===== src/rtl/time_of_day_pkg.sv =====
// Shared digit limits, widths and the BCD time record for the time-of-day counter.
// Includes the BCD increment helpers used by the carry chain and set logic.
package time_of_day_pkg;

  localparam int unsigned HR_TENS_W = 2;
  localparam int unsigned TENS_W    = 3;
  localparam int unsigned ONES_W    = 4;

  localparam int unsigned SEC_TENS_MAX = 5;
  localparam int unsigned MIN_TENS_MAX = 5;
  localparam int unsigned ONES_MAX     = 9;
  localparam int unsigned HR_WRAP_TENS = 2;
  localparam int unsigned HR_WRAP_ONES = 3;

  typedef struct packed {
    logic [HR_TENS_W-1:0] hr_tens;
    logic [ONES_W-1:0]    hr_ones;
    logic [TENS_W-1:0]    min_tens;
    logic [ONES_W-1:0]    min_ones;
    logic [TENS_W-1:0]    sec_tens;
    logic [ONES_W-1:0]    sec_ones;
  } bcd_time_t;

  // Modulo-60 BCD increment on {tens, ones}; 59 wraps to 00.
  function automatic logic [TENS_W+ONES_W-1:0] bcd60_inc(input logic [TENS_W+ONES_W-1:0] v);
    logic [TENS_W-1:0] t;
    logic [ONES_W-1:0] o;
    t = v[TENS_W+ONES_W-1:ONES_W];
    o = v[ONES_W-1:0];
    if (o == ONES_W'(ONES_MAX)) begin
      o = '0;
      t = (t == TENS_W'(SEC_TENS_MAX)) ? '0 : t + TENS_W'(1);
    end else begin
      o = o + ONES_W'(1);
    end
    return {t, o};
  endfunction

  function automatic logic bcd60_is_max(input logic [TENS_W+ONES_W-1:0] v);
    return v == {TENS_W'(MIN_TENS_MAX), ONES_W'(ONES_MAX)};
  endfunction

  // Modulo-24 BCD increment on {tens, ones}; 23 wraps to 00.
  function automatic logic [HR_TENS_W+ONES_W-1:0] bcd24_inc(input logic [HR_TENS_W+ONES_W-1:0] v);
    logic [HR_TENS_W-1:0] t;
    logic [ONES_W-1:0]    o;
    t = v[HR_TENS_W+ONES_W-1:ONES_W];
    o = v[ONES_W-1:0];
    if (t == HR_TENS_W'(HR_WRAP_TENS) && o == ONES_W'(HR_WRAP_ONES)) begin
      t = '0;
      o = '0;
    end else if (o == ONES_W'(ONES_MAX)) begin
      t = t + HR_TENS_W'(1);
      o = '0;
    end else begin
      o = o + ONES_W'(1);
    end
    return {t, o};
  endfunction

endpackage


===== src/rtl/sync_edge_detect.sv =====
// Multi-flop synchroniser followed by a rising-edge detector.
// rise is high for one cycle when the synchronised level goes 0 -> 1.
module sync_edge_detect #(
  parameter int unsigned SYNC_STAGES = 2
) (
  input  logic clk_in,
  input  logic reset,
  input  logic d,
  output logic level,
  output logic rise
);

  logic [SYNC_STAGES-1:0] r_sync;
  logic                   r_prev;

  always_ff @(posedge clk_in) begin
    if (reset) begin
      r_sync <= '0;
      r_prev <= 1'b0;
    end else begin
      r_sync <= {r_sync[SYNC_STAGES-2:0], d};
      r_prev <= r_sync[SYNC_STAGES-1];
    end
  end

  assign level = r_sync[SYNC_STAGES-1];
  assign rise  = r_sync[SYNC_STAGES-1] & ~r_prev;

endmodule


===== src/rtl/time_of_day_counter.sv =====
// 24-hour BCD clock driven by the synchronised 4 Hz slow clock, with a set mode
// (minute/hour buttons) and a half-second blink flag for the display.
module time_of_day_counter
  import time_of_day_pkg::*;
#(
  parameter int unsigned TICKS_PER_SEC = 4,
  parameter int unsigned SYNC_STAGES   = 2
) (
  input  logic                 clk_in,
  input  logic                 reset,
  input  logic                 slow_clk_in,
  input  logic                 set_mode,
  input  logic                 inc_min,
  input  logic                 inc_hr,
  output logic [HR_TENS_W-1:0] hr_tens,
  output logic [ONES_W-1:0]    hr_ones,
  output logic [TENS_W-1:0]    min_tens,
  output logic [ONES_W-1:0]    min_ones,
  output logic [TENS_W-1:0]    sec_tens,
  output logic [ONES_W-1:0]    sec_ones,
  output logic                 sec_pulse,
  output logic                 blink
);

  localparam int unsigned PW = (TICKS_PER_SEC > 2) ? $clog2(TICKS_PER_SEC) : 1;
  localparam logic [PW-1:0] PRESC_MAX  = PW'(TICKS_PER_SEC - 1);
  localparam logic [PW-1:0] PRESC_HALF = PW'(TICKS_PER_SEC / 2);

  logic w_slow_level, w_slow_rise;
  logic w_set_level,  w_set_rise;
  logic w_min_level,  w_min_rise;
  logic w_hr_level,   w_hr_rise;
  logic [2:0] w_unused_levels;

  sync_edge_detect #(.SYNC_STAGES(SYNC_STAGES)) u_sync_slow (
    .clk_in(clk_in), .reset(reset), .d(slow_clk_in), .level(w_slow_level), .rise(w_slow_rise));
  sync_edge_detect #(.SYNC_STAGES(SYNC_STAGES)) u_sync_set (
    .clk_in(clk_in), .reset(reset), .d(set_mode), .level(w_set_level), .rise(w_set_rise));
  sync_edge_detect #(.SYNC_STAGES(SYNC_STAGES)) u_sync_min (
    .clk_in(clk_in), .reset(reset), .d(inc_min), .level(w_min_level), .rise(w_min_rise));
  sync_edge_detect #(.SYNC_STAGES(SYNC_STAGES)) u_sync_hr (
    .clk_in(clk_in), .reset(reset), .d(inc_hr), .level(w_hr_level), .rise(w_hr_rise));

  assign w_unused_levels = {w_slow_level, w_min_level, w_hr_level};

  logic [PW-1:0] r_presc;
  logic          r_set_prev;
  logic          r_sec_pulse;
  logic          r_blink;
  bcd_time_t     r_time;

  logic          w_set_fall;
  logic          w_set_edge;
  logic          w_wrap;
  logic [PW-1:0] w_presc_next;
  bcd_time_t     w_time_next;

  assign w_set_fall = ~w_set_level & r_set_prev;
  assign w_set_edge = w_set_rise | w_set_fall;
  // A set-mode transition restarts the second, so it suppresses any wrap that cycle.
  assign w_wrap     = w_slow_rise && (r_presc == PRESC_MAX) && !w_set_edge;

  always_comb begin
    w_presc_next = r_presc;
    if (w_set_edge) begin
      w_presc_next = '0;
    end else if (w_slow_rise) begin
      w_presc_next = w_wrap ? '0 : r_presc + PW'(1);
    end
  end

  // Carry chain in run mode; independent minute/hour increments in set mode.
  always_comb begin
    w_time_next = r_time;
    if (w_set_rise) begin
      w_time_next.sec_tens = '0;
      w_time_next.sec_ones = '0;
    end else if (!w_set_level && w_wrap) begin
      {w_time_next.sec_tens, w_time_next.sec_ones} = bcd60_inc({r_time.sec_tens, r_time.sec_ones});
      if (bcd60_is_max({r_time.sec_tens, r_time.sec_ones})) begin
        {w_time_next.min_tens, w_time_next.min_ones} = bcd60_inc({r_time.min_tens, r_time.min_ones});
        if (bcd60_is_max({r_time.min_tens, r_time.min_ones})) begin
          {w_time_next.hr_tens, w_time_next.hr_ones} = bcd24_inc({r_time.hr_tens, r_time.hr_ones});
        end
      end
    end
    if (w_set_level && w_min_rise) begin
      {w_time_next.min_tens, w_time_next.min_ones} = bcd60_inc({r_time.min_tens, r_time.min_ones});
    end
    if (w_set_level && w_hr_rise) begin
      {w_time_next.hr_tens, w_time_next.hr_ones} = bcd24_inc({r_time.hr_tens, r_time.hr_ones});
    end
  end

  always_ff @(posedge clk_in) begin
    if (reset) begin
      r_presc     <= '0;
      r_set_prev  <= 1'b0;
      r_sec_pulse <= 1'b0;
      r_blink     <= 1'b0;
      r_time      <= '0;
    end else begin
      r_presc     <= w_presc_next;
      r_set_prev  <= w_set_level;
      r_sec_pulse <= w_wrap;
      r_blink     <= (w_presc_next < PRESC_HALF);
      r_time      <= w_time_next;
    end
  end

  assign hr_tens   = r_time.hr_tens;
  assign hr_ones   = r_time.hr_ones;
  assign min_tens  = r_time.min_tens;
  assign min_ones  = r_time.min_ones;
  assign sec_tens  = r_time.sec_tens;
  assign sec_ones  = r_time.sec_ones;
  assign sec_pulse = r_sec_pulse;
  assign blink     = r_blink;

endmodule

===== config.mk =====
export PLATFORM = asap7
export DESIGN_NAME = time_of_day_counter
export DESIGN_NICKNAME = d
export VERILOG_FILES = /design/src/rtl/time_of_day_pkg.sv /design/src/rtl/sync_edge_detect.sv /design/src/rtl/time_of_day_counter.sv
export SDC_FILE = /design/constraint.sdc
export NUM_CORES = 1
export LEC_CHECK = 0
export ABC_AREA = 1
export CAP_MARGIN = 15
export CORE_UTILIZATION = 45
export CORNER = WC
export DETAILED_ROUTE_END_ITERATION = 8
export DONT_BUFFER_PORTS = 1
export SLEW_MARGIN = 20
export SYNTH_ARGS = -nofsm -noshare
export SYNTH_HDL_FRONTEND = slang
export SYNTH_SLANG_ARGS = --single-unit

===== constraint.sdc =====
# times in ps, capacitances in fF
create_clock -name clk_in -period 1000 [get_ports clk_in]
set_input_delay 100 -clock clk_in [delete_from_list [all_inputs] [get_ports clk_in]]
set_output_delay 100 -clock clk_in [all_outputs]
set_load 3 [all_outputs]

* Yosys cells after proc, flatten, opt, wreduce, memory -nomap -nowiden *
Cells that the tools add are included.

cells by class
  multiplexer cells = 19
  bitwise logic cells = 11
  add/sub/neg operators = 7
  reductions and logical operators = 17
  equality and inequality tests = 12
  $lt $le $gt $ge = 1

operators by type and width
  kind                                                                      count
  13-bit 2-to-1 mux                                                         2
  20-bit 2-to-1 mux                                                         1
  4-bit 2-to-1 mux                                                          4
  7-bit == test (second input constant)                                     2
  4-bit by 1-bit adder with 4-bit output (second input constant)            3
  4-bit == test (second input constant)                                     3
  3-bit 2-to-1 mux                                                          4
  6-bit 2-to-1 mux                                                          2
  2-bit 2-to-1 mux                                                          5
  2-bit nonzero test                                                        5
  7-bit 2-to-1 mux                                                          1
  3-bit by 1-bit adder with 3-bit output (second input constant)            2
  3-bit == test (second input constant)                                     2
  1-bit logical AND                                                         6
  1-bit bitwise AND                                                         5
  1-bit NOT                                                                 5
  2-bit by 1-bit adder with 2-bit output (second input constant)            2
  2-bit == test (second input constant)                                     2
  4-bit by 2-bit == test with 1-bit output (second input constant)          1
  2-bit by 1-bit inequality test with 1-bit output (second input constant)  2
  4-bit AND reduction                                                       1
  3-bit AND reduction                                                       1
  1-bit logical NOT                                                         2
  2-bit less-than comparator (second input constant)                        1
  3 further kinds                                                           3

storage, ports and cells
  flip-flop bits (word level) = 36
  output and inout port bits = 22
  word-level logic and storage cells = 84

* Depth between registers and ports, before layout *
Gate-level depths: netlist of the first run.

  depth after elaboration = 9
  depth in mapped cells = 8

* Cells and area by module *
From an unflattened synthesis of the first run, not the netlist that was laid out.

second synthesis, totals
  cells, all modules = 244
  area total of the unflattened synthesis = 30.356 um^2

by module, submodules not included
  module               instances  cells an instance  area an instance (um^2)  seq. area each (um^2)
  time_of_day_counter  1          204                24.932                   7.290
  sync_edge_detect     4          10                 1.356                    0.875

* Least setup slack after synthesis of the first run *
Ideal clock, no wire load.

  path type = reg2reg
  from = register r_time (netlist bit sec_ones[1])
  to = register r_time (netlist bit min_ones[0])
  required time = 970.1 ps
  arrival time = 327.5 ps
  period minus slack after synthesis = 357.5 ps
  stages on the path, launching flop included = 9
  path slack = 642.5 ps
  cells stage by stage = DFFHQNx1 -> INVx3 -> NOR2x1 -> NAND2x2 -> NOR2x2 -> NAND2x2 -> NAND2x2 -> AND2x2 -> NOR2x2

between the ends
  longest elaborated chain between the ends = 3

RTL lines
  element                               RTL line                    RTL
  start: declaration                    time_of_day_counter.sv:50   bcd_time_t r_time;
  start signal: assignment              time_of_day_counter.sv:107  r_time <= w_time_next;
  7-bit == test                         time_of_day_pkg.sv:40       return v == {TENS_W'(MIN_TENS_MAX), ONES_W'(ONES_MAX)};
  2-bit nonzero test (no source line)   -
  3-bit AND reduction (no source line)  -

No other way between the ends.
A chain may end at the register's enable or synchronous reset.

* Worst setup path in the final report of the first run *
  from = register u_sync_set.r_sync[1]
  to = register r_time (netlist bit min_ones[0])

between the ends
  longest elaborated chain between the ends = 8

RTL lines
  element                               RTL line                   RTL
  start: declaration                    sync_edge_detect.sv:13     logic [SYNC_STAGES-1:0] r_sync;
  start signal: assignment              sync_edge_detect.sv:21     r_sync <= {r_sync[SYNC_STAGES-2:0], d};
  1-bit NOT                             time_of_day_counter.sv:58  assign w_set_fall = ~w_set_level & r_set_prev;
  1-bit bitwise AND                     time_of_day_counter.sv:58
  1-bit bitwise OR                      time_of_day_counter.sv:59  assign w_set_edge = w_set_rise | w_set_fall;
  1-bit logical NOT                     time_of_day_counter.sv:61  assign w_wrap = w_slow_rise && (r_presc == PRESC_MAX) && !w_set_edge;
  1-bit logical AND                     time_of_day_counter.sv:61
  1-bit logical AND                     time_of_day_counter.sv:78  end else if (!w_set_level && w_wrap) begin
  2-bit nonzero test (no source line)   -
  3-bit AND reduction (no source line)  -

Parallel ways exist; a longest one is shown, timed or not.

==> reports/results.ini, run 1 <==
[synthesis]
synth_fp_nets = 241
yosys-top-cells-area = DFFHQNx1 36%, NOR2x1 9.8%, AOI21x1 8.7%, NAND2x1 7.7%, OAI21x1 7.1%
ys_warn_count = 1
synth-simple-area-share_pct = 34.44
synth_compound_area_share_pct = 19.71
syn_inst = 235
yosys.area_share.xor_xnor_pct = 2.717
synth_top_area_cell = DFFHQNx1
yosysUniqueCellTypes = 27
postSynthAreaPerCell_um2 = 0.1256
syn-cell-area_um2 = 29.51
synthAdderAreaFrac_pct = 0
yosysSeqAreaShare_pct = 35.57
synth-seq-cells = 36
synth_comb_area_leader = simple AND/OR/NAND/NOR gates
yosys.area.top_type_share_pct = 35.57

[grt]
grtUsagem2_pct = 12.76
grt_pass1_vias = 1707
overflow = 0
grt_pass1_wl_um = 750
track_usage_pct = 5.766
m4_usage_pct = 2.514
grt_start_max_net_pins = 16
grt_busiest_layer = M2
m3_usage_pct = 11.07

[worst_setup_path]
path_common_cell = NAND2x2
max_stage_delay_ps = 117
cp.arrival_ps = 451
startpoint = u_sync_set.r_sync[1]
path_delay_family = simple AND/OR/NAND/NOR gates
cp_slowest_cell = DFFHQNx1
critPathMaxFanout = 14
r2r-start = u_sync_set.r_sync[1]
cp_cell_sequence = NAND2x1 -> NOR3x2 -> NAND2x2 -> NAND2x2 -> AND2x2 -> NOR2x2
critPathLaunchType = flip-flop
path_buf_inv = 0
critPathKind = reg -> reg
endpoint_kind = flip-flop
crit_required_ps = 1056

[pwr]
power_leakage_uw = 0.3862
power_density_nw_per_um2 = 2019
ir_worst_vdd_mv = 0.6197

[cells_and_area]
fin_area_um2 = 31.94
n_antenna_cell = 0
drive_above_1_share_pct = 24.07
area_growth_pct = 8.251
fin_nets = 246

[clocking]
cts.clk_slew.worst_paths_ps = 55
clock_path_buffers = 2
cts.sinks = 36
postCtsSetupBuffers = 0
root_buffer = BUFx2
ctsResizeCount = 0
htree_levels = 2
clk_latency_ps = 79
holdBufCountCts = 2
tritoncts = done
cts_buffers = 5

[placed_design]
postPlaceCellArea_um2 = 30.72
hpwl_um = 322.4
gp_congestion = 0.5208
port_buffers = 0

[timing]
relSlewSlack_pct = 53.04
rsz0062_at_grt = false
clock.fmax_mhz = 2528
slew_viol_final = 0
tns_ps = 0
worst_pin_slew_ps = 150.3
period_minus_slack_ps = 395.5
finalHoldViolations = 0
finalSetupViolations = 0
fin_crit_sh_pct = 39.55
fin_skew_ps = 8.093

[die]
io_pins = 28
die_w_um = 10.10
start_util_pct = 46.84
rows = 29
die_area_um2 = 101.9
core_um2 = 63.00
chipHeight_um = 10.10

[drt]
vias = 1712
drt_wl_total_um = 429
wire_per_inst_um = 1.435
ant_nets = 0
remaining_drc_errors = 0
drt_iter0_drc = 13
viasPerCell = 5.726
drtPass1Iterations = 3

[run]
cap_violations = 0

[hold_path]
worstHoldStart = slow_clk_in
hp-class = in -> reg

[run_status]
outcome = completed

## Yosys cell counts (all sizes together)
| master | instances |
|---|---|
| XOR2 | 4 |
| OR3 | 3 |
| NAND2 | 32 |
| XNOR2 | 1 |
| NAND3 | 2 |
| OR2 | 2 |
| OA21 | 7 |
| DFFHQN | 36 |
| AO21 | 5 |
| INV | 37 |
| AND4 | 3 |
| AND3 | 7 |
| BUF | 4 |
| AOI21 | 22 |
| OAI21 | 18 |
| NOR2 | 36 |
| AND2 | 13 |
| NOR3 | 3 |
## sequential cells by signal, indices dropped and copies added, names as in the netlist, 2 cells and up
signal	cells
min_ones	4
sec_tens	3
u_sync_slow.r_sync	2
u_sync_min.r_sync	2
min_tens	3
u_sync_hr.r_sync	2
u_sync_set.r_sync	2
hr_ones	4
sec_ones	4
r_presc	2
hr_tens	2
## per-stage QoR
| step | total power (µW) | setup slack (ps) | hold WS (ps) | cells | utilization [%] |
|---|---|---|---|---|---|
| finish | 64.51 | 604.5 | 16.25 | 299 | 50.71 |
| global route | 66.25 | 581.9 | 7.055 | 299 | 50.71 |
| CTS | 65.08 | 604.2 | 12.64 | 299 | 50.71 |
| detailed placement | 38.32 | 614.1 | 70.84 | 289 | 48.76 |
| global placement | 38.31 | 618.5 | 70.42 | 289 | 48.76 |
| floorplan | 38.60 | 642.5 | 71.70 | 235 | - |
## final cells by class
cell class                 count  area, µm²
sequential                    36      10.50
inverter                      37      1.750
timing repair buffer           2     0.1458
clock inverter                 1    0.07290
tap                           58      1.691
multi-input combinational    158      16.78
fill                         370      31.06
clock buffer                   7      1.006
## worst paths after layout
path,depth (start not counted),slack [ps],endpoint
worst max-delay path,6,604,min_ones[0]
worst min-delay path,1,16,u_sync_slow.r_sync[0]
worst max register to register,6,604,min_ones[0]
worst min register to register,1,67,u_sync_hr.r_sync[1]
## per-layer routing
metal  wire length, µm  share of wire (%)
M7                   0                  0
M6                   0                  0
M5                  14                3.3
M4                  35                8.2
M3                 194                 45
M2                 184                 43
## cells in the final DEF, fill, tap and decap left out
master    synthesis  layout
AND2x2           12      12
AND2x4            1       1
AND3x1            6       6
AND3x4            1       1
AND4x1            1       1
AND4x2            2       2
AO21x1            5       5
AOI21x1          22      22
BUFx10            0       1
BUFx2             3       7
BUFx24            0       1
DFFHQNx1         36      36
INVx1            29      29
INVx2             7       7
INVx3             1       2
NAND2x1          26      26
NAND2x2           6       6
NAND3x1           2       2
NOR2x1           33      33
NOR2x2            3       3
NOR3x1            2       2
NOR3x2            1       1
OA21x2            7       7
OAI21x1          18      18
OR2x4             2       2
OR3x1             3       3
XNOR2x2           1       1
XOR2x2            4       4
## logic make-up after synthesis
logic type             after synthesis
XOR/XNOR                             5
flip-flops                          36
buffers and inverters               41
AND/OR/NAND/NOR                    101
AO/OA/AOI/OAI                       52
## report_power, final
group	switching (µW)	internal (µW)
Sequential	0.359	33.8
Combinational	1.84	1.07
Clock	11.6	15.5
Total	13.8	50.3
## worst reg2reg max path, stage delays in order (launching register included)
cell and delay, ps:
DFFHQNx1 117, NAND2x1 44, NOR3x2 60, NAND2x2 52
NAND2x2 39, AND2x2 46, NOR2x2 15
Note: power is estimated with default switching activity, not from simulation.
==> inputs of run 2 (changes only) <==
==> constraint.sdc (replaced) <==
# times in ps, capacitances in fF
create_clock -name clk_in -period 375 [get_ports clk_in]
set_input_delay 37.5 -clock clk_in [delete_from_list [all_inputs] [get_ports clk_in]]
set_output_delay 37.5 -clock clk_in [all_outputs]
set_load 3 [all_outputs]
==> reports/results.ini, run 2 (same netlist as run 1, synthesis figures left out) <==
[drt]
wl_m3_um = 212
m4_length_um = 39
drtPass1Iterations = 3
viasPerCell = 5.634
wire_per_inst_um = 1.348
ant_nets = 0
drt_iter0_drc = 14
drt_wl_total_um = 449
vias = 1876
wl_m2_um = 181
route.top_layer_used = M5
remaining_drc_errors = 0

[timing]
relSlewSlack_pct = 44.50
rsz0062_at_grt = true
period_minus_slack_ps = 365.8
setup_ws_ps = 9.240
finalHoldViolations = 0
finalSetupViolations = 0
clock.fmax_mhz = 2734
fin_skew_ps = 8.162
fin_crit_sh_pct = 97.54
slew_viol_final = 0
worst_pin_slew_ps = 177.6

[worst_setup_path]
endpoint_kind = flip-flop
timing.rr.end = hr_ones[2]
critPathMaxFanout = 6
critPathLaunchType = flip-flop
crit_required_ps = 431
cp.arrival_ps = 422
r2r_cells = 7
r2r_slack_ps = 9
critPathKind = reg -> reg
r2r-start = u_sync_set.r_sync[1]

[cells_and_area]
area_growth_pct = 18.03
fillerInstances = 363
final_cell_mix = 39 x BUFx2, 36 x DFFHQNx1, 32 x NOR2x1
drive_above_1_share_pct = 33.82
n_antenna_cell = 0
fin_nets = 280
final_common_cell = BUFx2

[placed_design]
gp_congestion = 0.5499
port_buffers = 0
hpwl_um = 340.5
place_ws_ps = 15.21

[clocking]
clock_path_buffers = 2
cts.sinks = 36
tritoncts = done
clk_latency_ps = 81
cts_buffers = 5
cts.clk_slew.worst_paths_ps = 61
htree_levels = 2
root_buffer = BUFx2

[die]
core_um2 = 63.00
start_util_pct = 46.84
io_pins = 28
chipHeight_um = 10.10
die_w_um = 10.10
rows = 29
die_area_um2 = 101.9

[pwr]
ir_worst_vdd_mv = 2.675
power_density_nw_per_um2 = 5438
power_leakage_uw = 0.4539
power_uw = 189.4

[hold_path]
min_path_cells = 2
hp-class = in -> reg
worstHoldStart = reset
hold_end = u_sync_slow.r_prev

[grt]
grt_pass1_vias = 1790
overflow = 0
grt_start_max_net_pins = 20
track_usage_pct = 5.799
grt_pass1_wl_um = 747

[run]
cap_violations = 0

[run_status]
outcome = completed

run 2: changes by cell type in the layout (fill, tap and decap cells not counted):
cell / previous run / this run
BUFx2: 7 / 39
BUFx10: 1 / 0
INVx5: 0 / 1
INVx3: 2 / 1
BUFx6f: 0 / 1
NOR2x1: 33 / 32
BUFx3: 0 / 1
NOR2x2: 3 / 4
BUFx24: 1 / 2
run 2: stage by stage:
step	util, %	hold slack [ps]	TNS [ps]	area, µm²	std cells
after global placement	50.75	32.50	0	31.97	306
final	55.29	22.22	0	34.83	333
after CTS	54.15	0.02906	0	34.12	325
after floorplan	-	48.48	0	29.51	235
after detailed placement	50.75	33.33	0	31.97	306
after global routing	55.29	20.12	-13.62	34.83	333
run 2: power by group:
part | total, µW | internal (µW) | switching, µW
Sequential | 91.0 | 90.1 | 0.825
Clock | 87.9 | 54.0 | 33.8
Combinational | 10.6 | 4.58 | 5.65
run 2: routing by layer:
metal / GRT usage [%] / vias to the layer above
M7: 0 / -
M6: 0 / 0
M5: 1.648 / 0
M4: 2.717 / 16
M3: 11.32 / 69
M2: 12.67 / 978
M1: - / 813
run 2: final cells by class:
cell class	instances	area [µm²]	share of cell area (%)
multi-input cells	158	16.84	48.35
flip-flops and latches	36	10.50	30.14
repair buffers	36	2.712	7.786
inverters	37	1.750	5.023
well taps	58	1.691	4.856
clock buffers	7	1.239	3.558
clock inverters	1	0.1021	0.2930
run 2: critical path: stages, from the launching register on:
cell      delay (ps)
DFFHQNx1         106
INVx1             33
AND3x4            52
INVx1             34
OAI21x1           32
NAND2x2           40
OAI21x1           24
AOI21x1           20
run 2: worst max-delay path by stage:
stage | endpoint | cells after the start | from | slack [ps]
6_report | hr_ones[2] | 7 | u_sync_set.r_sync[1] | 9
4_1_cts | hr_ones[2] | 7 | u_sync_set.r_sync[1] | 4
5_1_grt | hr_ones[2] | 7 | u_sync_set.r_sync[1] | -4
3_5_place_dp | sec_ones[0] | 6 | u_sync_set.r_sync[1] | 15
3_3_place_gp | sec_ones[0] | 6 | u_sync_set.r_sync[1] | 20
2_1_floorplan | min_ones[0] | 8 | sec_ones[1] | 18
run 2: repair_timing:
item / in CTS / in global routing
endpoints found under the setup margin: 0 / 12
setup buffers: 0 / 5
endpoints found under the hold margin: 24 / 3
hold buffers: 11 / 3
resized for setup: 0 / 1
==> inputs of run 3 (changes only) <==
--- a/config.mk
+++ b/config.mk
@@ -11,6 +11,7 @@
 export CORNER = WC
 export DETAILED_ROUTE_END_ITERATION = 8
 export DONT_BUFFER_PORTS = 1
+export SETUP_SLACK_MARGIN = 15.0
 export SLEW_MARGIN = 20
 export SYNTH_ARGS = -nofsm -noshare
 export SYNTH_HDL_FRONTEND = slang
==> reports/results.ini, run 3 (same netlist as run 1, synthesis figures left out) <==
[run_status]
outcome = completed

[pwr]
intPower_uw = 150.6
pwr-share-clk_pct = 45.9
power_uw = 192.0
power_density_nw_per_um2 = 5046
seqPwrFrac_pct = 47.4
p_sw_share_pct = 21.29
p_sw_uw = 40.88
comb_power_share_pct = 6.7
ir_worst_vdd_mv = 2.695
power_leakage_uw = 0.5393

[grt]
grt_pass1_vias = 1931
track_usage_pct = 6.063
grt_pass1_wl_um = 785
grt_start_max_net_pins = 21
overflow = 0

[worst_setup_path]
cp.arrival_ps = 426
critPathLaunchType = flip-flop
crit_required_ps = 438
critPathMaxFanout = 7
critPathKind = reg -> reg
endpoint_kind = flip-flop

[drt]
wire_per_inst_um = 1.322
drtPass1Iterations = 3
drt_wl_total_um = 489
wl_m2_um = 185
ant_nets = 0
viasPerCell = 5.551
vias = 2054
remaining_drc_errors = 0
wl_m3_um = 243
m4_length_um = 44
drt_iter0_drc = 29

[clocking]
cts_buffers = 5
cts.clk_slew.worst_paths_ps = 61
htree_levels = 2
tritoncts = done
clock_path_buffers = 2
cts.sinks = 36
clk_latency_ps = 82
root_buffer = BUFx2

[timing]
fin_crit_sh_pct = 96.80
rsz0062_at_grt = true
fin_skew_ps = 8.783
slew_viol_final = 0
period_minus_slack_ps = 363.0
finalHoldViolations = 0
tns_ps = 0
clock.fmax_mhz = 2755
finalSetupViolations = 0
worst_pin_slew_ps = 150.8
relSlewSlack_pct = 52.87

[die]
die_area_um2 = 101.9
rows = 29
chipHeight_um = 10.10
die_w_um = 10.10
io_pins = 28
start_util_pct = 46.84
core_um2 = 63.00

[placed_design]
hpwl_um = 340.5
postPlaceCellArea_um2 = 31.97
gp_congestion = 0.5499
port_buffers = 0

[cells_and_area]
final_cell_mix = 71 x BUFx2, 36 x DFFHQNx1, 31 x NOR2x1
fin_area_um2 = 38.05
area_growth_pct = 28.95
drive_above_1_share_pct = 43.91
final_common_cell = BUFx2
fin_nets = 317
n_antenna_cell = 0

[hold_path]
hp-class = in -> reg

[run]
cap_violations = 0

run 3: changes by cell type in the layout (fill, tap and decap cells not counted):
| cell | delta |
|---|---|
| BUFx2 | +32 |
| BUFx3 | +3 |
| BUFx6f | +2 |
| INVx1 | -3 |
| INVx2 | +3 |
| NAND2x1 | -3 |
| NAND2x2 | +3 |
| NOR2x1 | -1 |
| NOR2x2 | +1 |
| OR2x4 | -1 |
| OR2x6 | +1 |
run 3: final timing paths:
path	depth (start not counted)	to	slack (ps)	start
max	6	sec_tens[0]	12	u_sync_set.r_sync[1]
min	4	u_sync_hr.r_sync[1]	12	reset
max reg2reg	6	sec_tens[0]	12	u_sync_set.r_sync[1]
min reg2reg	2	sec_tens[2]	107	sec_tens[2]
run 3: final cells by class:
class | count | area, µm²
Clock inverter | 1 | 0.1021
Fill cell | 363 | 24.95
Inverter | 37 | 1.793
Tap cell | 58 | 1.691
Sequential cell | 36 | 10.50
Timing Repair Buffer | 73 | 5.599
Multi-Input combinational cell | 158 | 17.13
Clock buffer | 7 | 1.239
run 3: power groups by stage:
stage	sequential (µW)	combinational, µW	clock [µW]
2_1_floorplan	94.9	7.44	0
3_3_place_gp	94.8	7.22	0
3_5_place_dp	94.8	7.19	0
4_1_cts	91.0	10.9	89.1
5_1_grt	91.2	13.5	92.0
6_report	91.1	12.9	88.1
run 3: critical path: stages (launching register included):
cell	delay, ps
DFFHQNx1	112
NAND2x1	48
NOR3x2	44
BUFx3	39
NAND2x1	28
OA21x2	41
OA21x2	31
run 3: per-layer routing:
metal	vias up	share of wire, %	GRT usage [%]
M1	887	-	-
M2	1075	38	12.62
M3	76	50	12.35
M4	16	9.0	2.717
M5	0	3.3	1.860
M6	0	0	0
M7	-	0	0
run 3: what timing repair did:
item                                   4_1_cts  5_1_grt
setup endpoints to repair                   12       16
pin swaps                                    0       17
setup buffers                                4       10
hold buffers                                37        5
endpoints found under the hold margin       24       14
resized for setup                            2       12
run 3: through the flow:
| step | instances | utilization [%] | hold slack (ps) | setup WS, ps |
|---|---|---|---|---|
| after floorplan | 235 | - | 48.48 | 17.54 |
| final | 370 | 60.40 | 11.72 | 12.01 |
| after global placement | 306 | 50.75 | 32.50 | 20.42 |
| after global routing | 370 | 60.40 | 5.616 | 0.1782 |
| after detailed placement | 306 | 50.75 | 33.33 | 15.21 |
| after CTS | 355 | 57.76 | -64.11 | 15.16 |
